===== src/rtl/uart_rx.sv =====
// UART receiver: 8N1 framing with 16x oversampling and a 2-flop input synchronizer.
// Each bit is sampled at its centre; rx_done or frame_err pulses one cycle after the stop-bit sample.
module uart_rx #(
   parameter int CLKS_PER_TICK = 27
) (
   input  logic       clk,
   input  logic       reset,
   input  logic       rxd,
   output logic [7:0] data_out,
   output logic       rx_done,
   output logic       frame_err
);

   typedef enum logic [1:0] {IDLE, START, DATA, STOP} state_t;

   localparam logic [11:0] TICK_MAX = 12'(CLKS_PER_TICK - 1);

   state_t      state_q, state_d;
   logic        sync1_q, rxd_s_q;
   logic [11:0] tcnt_q, tcnt_d;
   logic        tick;
   logic [3:0]  s_cnt_q, s_cnt_d;
   logic [2:0]  b_cnt_q, b_cnt_d;
   logic [7:0]  shift_q, shift_d;
   logic [7:0]  data_q, data_d;
   logic        done_q, done_d;
   logic        ferr_q, ferr_d;

   assign tick = (tcnt_q == TICK_MAX);

   // Counters advance only on the oversample tick; a new frame starts from s_cnt = 0
   // so the start bit is re-checked 8 ticks later, at its centre.
   always_comb begin
      tcnt_d  = tick ? 12'd0 : tcnt_q + 12'd1;
      state_d = state_q;
      s_cnt_d = s_cnt_q;
      b_cnt_d = b_cnt_q;
      shift_d = shift_q;
      data_d  = data_q;
      done_d  = 1'b0;
      ferr_d  = 1'b0;
      if (tick) begin
         case (state_q)
            IDLE: begin
               if (!rxd_s_q) begin
                  s_cnt_d = 4'd0;
                  state_d = START;
               end
            end
            START: begin
               if (s_cnt_q == 4'd7) begin
                  if (!rxd_s_q) begin
                     state_d = DATA;
                     s_cnt_d = 4'd0;
                     b_cnt_d = 3'd0;
                  end else begin
                     state_d = IDLE;
                  end
               end else begin
                  s_cnt_d = s_cnt_q + 4'd1;
               end
            end
            DATA: begin
               if (s_cnt_q == 4'd15) begin
                  shift_d = {rxd_s_q, shift_q[7:1]};
                  s_cnt_d = 4'd0;
                  if (b_cnt_q == 3'd7) begin
                     state_d = STOP;
                  end else begin
                     b_cnt_d = b_cnt_q + 3'd1;
                  end
               end else begin
                  s_cnt_d = s_cnt_q + 4'd1;
               end
            end
            STOP: begin
               if (s_cnt_q == 4'd15) begin
                  state_d = IDLE;
                  s_cnt_d = 4'd0;
                  if (rxd_s_q) begin
                     done_d = 1'b1;
                     data_d = shift_q;
                  end else begin
                     ferr_d = 1'b1;
                  end
               end else begin
                  s_cnt_d = s_cnt_q + 4'd1;
               end
            end
            default: state_d = IDLE;
         endcase
      end
   end

   always_ff @(posedge clk or negedge reset) begin
      if (!reset) begin
         sync1_q <= 1'b1;
         rxd_s_q <= 1'b1;
         tcnt_q  <= 12'd0;
         state_q <= IDLE;
         s_cnt_q <= 4'd0;
         b_cnt_q <= 3'd0;
         shift_q <= 8'h00;
         data_q  <= 8'h00;
         done_q  <= 1'b0;
         ferr_q  <= 1'b0;
      end else begin
         sync1_q <= rxd;
         rxd_s_q <= sync1_q;
         tcnt_q  <= tcnt_d;
         state_q <= state_d;
         s_cnt_q <= s_cnt_d;
         b_cnt_q <= b_cnt_d;
         shift_q <= shift_d;
         data_q  <= data_d;
         done_q  <= done_d;
         ferr_q  <= ferr_d;
      end
   end

   assign data_out  = data_q;
   assign rx_done   = done_q;
   assign frame_err = ferr_q;

endmodule


===== config.mk =====
export PLATFORM = asap7
export DESIGN_NAME = uart_rx
export DESIGN_NICKNAME = d
export VERILOG_FILES = /design/src/rtl/uart_rx.sv
export SDC_FILE = /design/constraint.sdc
export NUM_CORES = 1
export LEC_CHECK = 0
export CAP_MARGIN = 15
export CORE_MARGIN = 0.75
export CORE_UTILIZATION = 31
export CORNER = TC
export DETAILED_ROUTE_END_ITERATION = 16
export DONT_BUFFER_PORTS = 1
export MAX_ROUTING_LAYER = M5
export PLACE_DENSITY = 0.5
export SLEW_MARGIN = 20
export SYNTH_ARGS = -nofsm -noshare
export SYNTH_HDL_FRONTEND = slang
export SYNTH_SLANG_ARGS = --single-unit

===== constraint.sdc =====
# times in ps, capacitances in fF
create_clock -name clk -period 430 [get_ports clk]
set_clock_uncertainty 15 [all_clocks]
set_input_delay 21.5 -clock clk [delete_from_list [all_inputs] [get_ports clk]]
set_output_delay 21.5 -clock clk [all_outputs]
set_load 2 [all_outputs]

==> results.md, run 1 <==
* Status: completed
* Post-layout util at 0.365
* Drt wl/cell at 1.49 um
* Antenna-violating nets left at 0
* Clock root cell: BUFx2
* Clock tree buffer depth at 2
* Worst Setup End Kind: register
* Post-synth cell types at 26
* Height of the die at 11.3 um
* CP Class: register to register
* Top cells by count, synth: DFFASRHQNx1 (41), INVx1 (27), AND2x2 (17)
* Largest cells by area after synthesis: DFFASRHQNx1 (52%), AND2x2 (5.0%), NAND2x1 (4.7%)
* Post-DP Area at 33.2 um^2
* # diodes at 0
* #FFs+latches synth at 41
* Post-Synthesis Cells at 198
* Ports at 13
* Final setup vio count at 0
* Power per cell area at 3800 nW/um^2
* Critical path data required time at 455 ps
* Gpl congestion at 0.561
* Crit path from: tcnt_q[0]$_DFF_PN0_
* Starting Density at 0.314
* Top FF cell, synth: DFFASRHQNx1
* Port Buf Inserts at 0
* Vias per cell at 5.81
* Hold Crit Class: primary input to async pin
* Tcrit/Tclk final at 0.749
* CTS tree: built
* Worst skew pair latency at 56 ps
* Layout net count at 253
* CP Launch Type: register
* Die Area at 128 um^2
* Final setup TNS at 0 ps
* H-Tree Level Count at 2
* Non-Filler Instances at 323
* Fraction of registers with async set/reset at 1.00
* Site Rows at 36
* Seq/Total Area, Yosys at 0.521
* Fmax at 3.10 GHz
* Synth Area per Inst at 0.151 um^2
* CP arrival at 347 ps
* Fraction of final layout cells sized beyond drive strength 1 at 0.239
* Chip width at 11.3 um
* Initial drt markers at 67
* Final Slew Violations at 0
* Hpwl dp at 326 um
* RSZ-0062 raised after global routing: false
* Largest net degree at the start of global routing at 23
* Remaining global-route overflow at 0
* Design area at 34.7 um^2
* Hold Vio Cnt, Final at 0
* Worst Tran Pin Value at 106 ps
* Drt pass-1 iters at 2
* Core ar. at 95.0 um^2
* GRT Total Usage at 0.0651
* Most common cell in the netlist: DFFASRHQNx1
* Minimum clock period at 322 ps
* DRC at 0
* Routed WL at 481 um
* Area leader, netlist: DFFASRHQNx1
* CP peak stage delay at 90 ps
* Clock transition at path regs at 41 ps
* Crit-path cells: OR5x1, OR4x1, OR3x1, OR2x2, XNOR2x1
* Post-CTS sizing at 0
* Number of global-route vias before repair at 1622
* First-pass GRT wire length at 794 um
* Yosys top cell area share at 0.521
* Ys Warns at 1
* Critical-path top delay cell: DFFASRHQNx1
* Vias at 1877
* Crit Reg-Reg Startpoint: tcnt_q[0]$_DFF_PN0_
* Crit Path Max Fanout at 7
* Slew HR at 0.667
* Total instance count after detailed placement at 305
* Worst VDD drop at 1.28 mV
* Max-Cap Viols at 0
* Synth-to-Final Area Change at 16.2%
* # clock sinks at 41
* Mapped Area at 29.8 um^2
* Static Leak at 25.2 nW
* Number of CTS-inserted buffers at 5
==> sequential cells by signal, indices dropped and copies added (netlist names) <==
register,count
b_cnt_q,3
rxd_s_q,1
state_q,2
sync1_q,1
tcnt_q,12
data_out,8
frame_err,1
shift_q,8
s_cnt_q,4
rx_done,1
==> per-stage QoR <==
step                setup WS (ps)   power, W  hold slack [ps]
detailed placement            109  0.0000701            -14.0
global placement              112  0.0000701            -14.0
global route                 99.1   0.000138             8.00
finish                        108   0.000132             6.09
floorplan                     123  0.0000699            -20.2
CTS                           108   0.000134             5.88
==> layer usage <==
metal | vias up | wire length (um) | GRT usage
M4 | 9 | 30 | 0.0151
M7 | - | 0 | -
M1 | 726 | - | -
M3 | 62 | 230 | 0.0950
M5 | 0 | 9 | 0.0137
M6 | 0 | 0 | -
M2 | 1080 | 211 | 0.122
==> cells in the final DEF, fill, tap and decap left out, drive strengths merged <==
cell       instances
AND2              17
AND3              11
AND4               4
AND5               5
AO21              11
AO221              1
AOI21              9
BUF               16
DFFASRHQN         41
INV               29
NAND2             16
NOR2               3
NOR3               1
OA21              12
OA211              2
OAI21              4
OAI22              2
OR2                4
OR3                8
OR4                4
OR5                2
TIEHI             41
XNOR2              3
XOR2               5
==> cell type report <==
type	count	area (um^2)
repair buffers	10	0.729
multi-input cells	124	12.6
well taps	72	2.10
flip-flops and latches	41	15.5
inverters	27	1.18
clock buffers	6	0.539
clock inverters	2	0.160
fillers	469	60.3
tie cells	41	1.79
==> critical path, delay by kind of cell (launching register included) <==
kind,cells,cell delay (ps)
DFF,1,90
xor gates and xnor gates,1,12
and+or+nand+nor,4,190
==> repair_timing <==
action,in CTS,in global routing
hold endpoints to repair,42,0
hold buffers,10,0
setup buffers,0,0
==> report_power, final <==
part           internal, W  switching (W)
registers        0.0000641    0.000000259
clock network    0.0000218      0.0000388
logic           0.00000149     0.00000539
==> final timing paths <==
kind                                                to  slack [ps]  cells past startpoint
max in group asynchronous            rx_done$_DFF_PN0_         295                      5
worst max-delay path              tcnt_q[11]$_DFF_PN0_         108                      5
worst min-delay path            state_q[1]$_DFFE_PN0P_           6                      4
worst min register to register       rxd_s_q$_DFF_PN1_          30                      1
worst max register to register    tcnt_q[11]$_DFF_PN0_         108                      5
min in group clk                     sync1_q$_DFF_PN1_          13                      5
==> logic make-up (layout without fill, tap and decap cells) <==
kind of cell              after synthesis  after routing  synth area share
and+or+nand+nor                        75             75             0.233
xor gates and xnor gates                8              8            0.0435
buffers and inverters                  32             45            0.0543
DFF                                    41             41             0.521
AOI/OAI and AO/OA                      41             41             0.147
other                                   1             41           0.00147
No activity file was read; power rests on OpenSTA's default activity.
==> run 2, diff against run 1 <==
==> constraint.sdc (replaced) <==
# times in ps, capacitances in fF
create_clock -name clk -period 323 [get_ports clk]
set_clock_uncertainty 15 [all_clocks]
set_input_delay 16.15 -clock clk [delete_from_list [all_inputs] [get_ports clk]]
set_output_delay 16.15 -clock clk [all_outputs]
set_load 2 [all_outputs]
==> results.md, run 2 (synthesized netlist as in run 1, its figures left out) <==
* Status: completed
* Power Internal at 0.000108 W
* H-Tree Level Count at 2
* Hold worst-path end: sync1_q$_DFF_PN1_
* Worst Tran Pin Value at 168 ps
* CTS tree: built
* Max-Cap Viols at 0
* Design area at 35.4 um^2
* Chip width at 11.3 um
* Die Area at 128 um^2
* Logic pwr share at 0.056
* Clock transition at path regs at 42 ps
* RSZ-0062 raised after global routing: false
* Fraction of final layout cells sized beyond drive strength 1 at 0.268
* Drt pass-1 iters at 2
* WL M4 at 27 um
* M3 GRT Util at 0.0987
* Max reg flops at 12
* Final setup TNS at 0 ps
* M2 Track Usage GR at 0.129
* Critical path data required time at 348 ps
* Site Rows at 36
* Worst skew pair latency at 56 ps
* Most Used Layer, Global Route: M2
* Post-DP Area at 33.9 um^2
* Fmax at 3.31 GHz
* Sequential share of power at 0.501
* Drt wl/cell at 1.48 um
* Critical-path top delay cell: DFFASRHQNx1
* Critical path buffers and inverters at 2
* # clock sinks at 41
* Flop2flop setup slack at 21 ps
* Minimum clock period at 302 ps
* Psw at 0.0000627 W
* Crit-path cells: AND4x1, INVx1, OR3x1, OR5x1, INVx1
* DRT M2 WL at 228 um
* # diodes at 0
* Height of the die at 11.3 um
* Most frequent cells in the layout: DFFASRHQNx1 (41), TIEHIx1 (41), INVx1 (27)
* Crit-path leading delay family: simple AND/OR/NAND/NOR gates
* Total instance count after detailed placement at 313
* CP peak stage delay at 78 ps
* M4 usage at 0.0158
* Power per cell area at 4830 nW/um^2
* Hpwl dp at 346 um
* Hold Vio Cnt, Final at 0
* Hold Path Stages at 5
* Antenna-violating nets left at 0
* Crit Reg-Reg Endpoint: frame_err$_DFF_PN0_
* Core ar. at 95.0 um^2
* Synth-to-Final Area Change at 18.8%
* Final setup margin at 21.3 ps
* Remaining global-route overflow at 0
* Clk pwr share at 0.443
* Critical path's most frequent cell: INVx1
* Initial drt markers at 46
* Tcrit/Tclk final at 0.934
* Gpl congestion at 0.559
* Layout fillers at 480
* Biggest register: tcnt_q
* First-pass GRT wire length at 834 um
* Static Leak at 26.9 nW
* Slew HR at 0.477
* Ports at 13
* Post-layout util at 0.373
* Routed WL at 493 um
* GRT Total Usage at 0.0677
* Crit Path Max Fanout at 8
* DRC at 0
* Hold Crit Class: primary input to register
* Clock tree buffer depth at 2
* Final setup vio count at 0
* Vias per cell at 5.72
* Number of global-route vias before repair at 1714
* CP Launch Type: register
* Switching Share at 0.366
* Starting Density at 0.314
* Port Buf Inserts at 0
* Clock root cell: BUFx2
* Number of CTS-inserted buffers at 5
* Worst Setup End Kind: register
* Crit Reg-Reg Startpoint: tcnt_q[8]$_DFF_PN0_
* Layout net count at 263
* Hold_sp: rxd
* Final Slew Violations at 0
* Vias at 1904
* CP arrival at 327 ps
* Reg2Reg Depth at 5
* CP Class: register to register
* Non-Filler Instances at 333
* Worst VDD drop at 1.68 mV
* Post-Place Setup Slack at 30.7 ps
* M3 WL at 232 um
* Largest net degree at the start of global routing at 40
[run 2: cell count changes in the layout (fill, tap and decap cells not counted)]
cell,before,now
BUFx3,0,8
BUFx2,15,17
BUFx8,1,0
INVx5,0,1
[run 2: worst reg2reg max path, delay by kind of cell (launching register included)]
kind | cells | stage delay (ps)
simple gates | 3 | 161
flops | 1 | 78
buf+inv | 2 | 33
[run 2: repair_timing]
item	CTS	global route
resized for setup	0	0
hold buffers	12	0
endpoints found under the hold margin	42	0
setup buffers	0	0
[run 2: layout make-up]
type / count / area, um^2 / area share
flip-flops and latches: 41 / 15.5 / 0.439
multi-input cells: 124 / 12.6 / 0.356
well taps: 72 / 2.10 / 0.0592
tie cells: 41 / 1.79 / 0.0506
repair buffers: 20 / 1.57 / 0.0444
inverters: 27 / 1.18 / 0.0333
clock buffers: 5 / 0.365 / 0.0103
clock inverters: 3 / 0.262 / 0.00740
[run 2: worst max path at each step]
stage	endpoint	from	depth (start not counted)
2_1_floorplan	tcnt_q[11]$_DFF_PN0_	tcnt_q[0]$_DFF_PN0_	6
3_3_place_gp	frame_err$_DFF_PN0_	tcnt_q[8]$_DFF_PN0_	5
3_5_place_dp	frame_err$_DFF_PN0_	tcnt_q[8]$_DFF_PN0_	5
4_1_cts	frame_err$_DFF_PN0_	tcnt_q[8]$_DFF_PN0_	5
5_1_grt	frame_err$_DFF_PN0_	tcnt_q[8]$_DFF_PN0_	5
6_report	frame_err$_DFF_PN0_	tcnt_q[8]$_DFF_PN0_	5
[run 2: per-layer routing]
metal	share of wire	vias up
M3	0.47	53
M4	0.055	6
M7	0	-
M2	0.46	1099
M1	-	746
M5	0.012	0
M6	0	0
[run 2: power by group through the flow]
stage / Combinational (W) / Sequential, W / Clock (W)
2_1_floorplan: 0.00000409 / 0.0000890 / 0
3_3_place_gp: 0.00000419 / 0.0000891 / 0
3_5_place_dp: 0.00000415 / 0.0000891 / 0
4_1_cts: 0.00000961 / 0.0000856 / 0.0000784
5_1_grt: 0.0000107 / 0.0000856 / 0.0000833
6_report: 0.00000963 / 0.0000856 / 0.0000758
[run 2: through the flow]
stage,hold slack [ps],total power (W)
3_5_place_dp,-19.3,0.0000932
5_1_grt,1.66,0.000180
6_report,5.83,0.000171
4_1_cts,3.21,0.000174
2_1_floorplan,-25.5,0.0000931
3_3_place_gp,-19.3,0.0000933
==> run 3, diff against run 2 <==
==> constraint.sdc (replaced) <==
# times in ps, capacitances in fF
create_clock -name clk -period 330 [get_ports clk]
set_clock_uncertainty 15 [all_clocks]
set_input_delay 16.5 -clock clk [delete_from_list [all_inputs] [get_ports clk]]
set_output_delay 16.5 -clock clk [all_outputs]
set_load 2 [all_outputs]
==> results.md, run 3 (synthesized netlist as in run 1, its figures left out) <==
* Layout fillers at 479
* DRC at 0
* Minimum clock period at 299 ps
* Critical path data required time at 368 ps
* Antenna-violating nets left at 0
* Port Buf Inserts at 0
* CP Launch Type: register
* Max reg flops at 12
* Number of CTS-inserted buffers at 5
* Die Area at 128 um^2
* Storage element area at 15.5 um^2
* Hold Vio Cnt, Final at 0
* Post-DP Area at 33.9 um^2
* WL M4 at 33 um
* Layout net count at 263
* Clock tree buffer depth at 2
* Crit Reg-Reg Startpoint: state_q[0]$_DFFE_PN0P_
* Biggest register: tcnt_q
* Gpl congestion at 0.558
* Worst Tran Pin Value at 128 ps
* Max-Cap Viols at 0
* Final setup vio count at 0
* Worst Setup End Kind: register
* Hold Crit Class: primary input to register
* Drt wl/cell at 1.51 um
* Fraction of final layout cells sized beyond drive strength 1 at 0.265
* Synth-to-Final Area Change at 18.8%
* CP Class: register to register
* Flop2flop setup slack at 31 ps
* # clock sinks at 41
* Worst skew pair latency at 54 ps
* Status: completed
* Initial drt markers at 54
* Core ar. at 95.0 um^2
* Most frequent cells in the layout: DFFASRHQNx1 (41), TIEHIx1 (41), INVx1 (27)
* Remaining global-route overflow at 0
* Fmax at 3.34 GHz
* CP peak stage delay at 96 ps
* Slew HR at 0.600
* Vias per cell at 5.89
* Site Rows at 36
* Routed WL at 501 um
* DRT M2 WL at 229 um
* Crit Reg-Reg Endpoint: data_out[2]$_DFFE_PN0P_
* RSZ-0062 raised after global routing: false
* Final Slew Violations at 0
* Starting Density at 0.314
* Ports at 13
* Critical-path top delay cell: DFFASRHQNx1
* Crit-path cells: INVx1, AND3x1, AND5x1, NAND2x1, OA21x2
* Drt pass-1 iters at 3
* Vias at 1954
* Power per cell area at 4810 nW/um^2
* CP arrival at 337 ps
* Clock root cell: BUFx2
* Crit Path Max Fanout at 9
* Chip width at 11.3 um
* Reg2Reg Depth at 5
* # diodes at 0
* Hpwl dp at 345 um
* Hold worst-path end: sync1_q$_DFF_PN1_
* Final setup TNS at 0 ps
* GRT Total Usage at 0.0693
* Static Leak at 26.9 nW
* Post-CTS sizing at 0
* Number of global-route vias before repair at 1749
* M3 WL at 230 um
* Area occupied by multi-input gates at 12.6 um^2
* First-pass GRT wire length at 849 um
* Largest net degree at the start of global routing at 30
* H-Tree Level Count at 2
* Hold_sp: rxd
* Height of the die at 11.3 um
* Worst VDD drop at 2.27 mV
* Post-layout util at 0.373
* Tcrit/Tclk final at 0.907
* CTS tree: built
* Design area at 35.4 um^2
* Hold Path Stages at 5
* Clock transition at path regs at 36 ps
[run 3: cell count changes in the layout (fill, tap and decap cells not counted), sizes merged]
cell	before	now
BUF	25	26
INV	30	28
[run 3: layout make-up]
cell class	instances	share of cell area
clock buffers	6	0.0160
clock inverters	1	0.00206
inverters	27	0.0333
multi-input cells	124	0.356
flip-flops and latches	41	0.439
well taps	72	0.0592
tie cells	41	0.0506
repair buffers	20	0.0440
[run 3: through the flow]
stage / setup slack, ps / hold slack, ps / instances / total power [W]
after floorplan: 23.2 / -25.2 / 238 / 0.0000911
after global placement: 34.4 / -19.1 / 312 / 0.0000913
after detailed placement: 32.9 / -18.9 / 312 / 0.0000913
after CTS: 31.2 / 7.00 / 332 / 0.000173
after global routing: 20.0 / 5.16 / 332 / 0.000179
final: 30.5 / 9.17 / 332 / 0.000171
[run 3: worst max path at each step]
stage,from,to,slack (ps)
4_1_cts,tcnt_q[3]$_DFF_PN0_,tcnt_q[11]$_DFF_PN0_,31
6_report,state_q[0]$_DFFE_PN0P_,data_out[2]$_DFFE_PN0P_,31
3_5_place_dp,tcnt_q[3]$_DFF_PN0_,tcnt_q[11]$_DFF_PN0_,33
2_1_floorplan,tcnt_q[0]$_DFF_PN0_,tcnt_q[11]$_DFF_PN0_,23
3_3_place_gp,state_q[0]$_DFFE_PN0P_,data_out[2]$_DFFE_PN0P_,34
5_1_grt,state_q[0]$_DFFE_PN0P_,data_out[2]$_DFFE_PN0P_,20
[run 3: worst max-delay path, delay by kind of cell (launching register included)]
family	cells	cell delay [ps]
buffers and inverters	1	34
AOI/OAI and AO/OA	1	22
and+or+nand+nor	3	129
DFF	1	96
[run 3: layer usage]
metal / part of all wire / vias up / track usage
M7: 0 / - / -
M4: 0.066 / 11 / 0.0180
M1: - / 745 / -
M5: 0.016 / 0 / 0.0140
M2: 0.46 / 1132 / 0.130
M3: 0.46 / 66 / 0.0992
M6: 0 / 0 / -
[run 3: report_power, final]
group           total [W]  internal (W)  switching (W)  leakage, nW
clock           0.0000770     0.0000295      0.0000475        0.725
combinational  0.00000964    0.00000240     0.00000722         20.1
sequential      0.0000840     0.0000836    0.000000330         6.03
total            0.000171      0.000115      0.0000550         26.9
[run 3: what timing repair did]
action | CTS | global route
setup buffers | 0 | 0
hold buffers | 13 | 0
endpoints found under the hold margin | 42 | 0
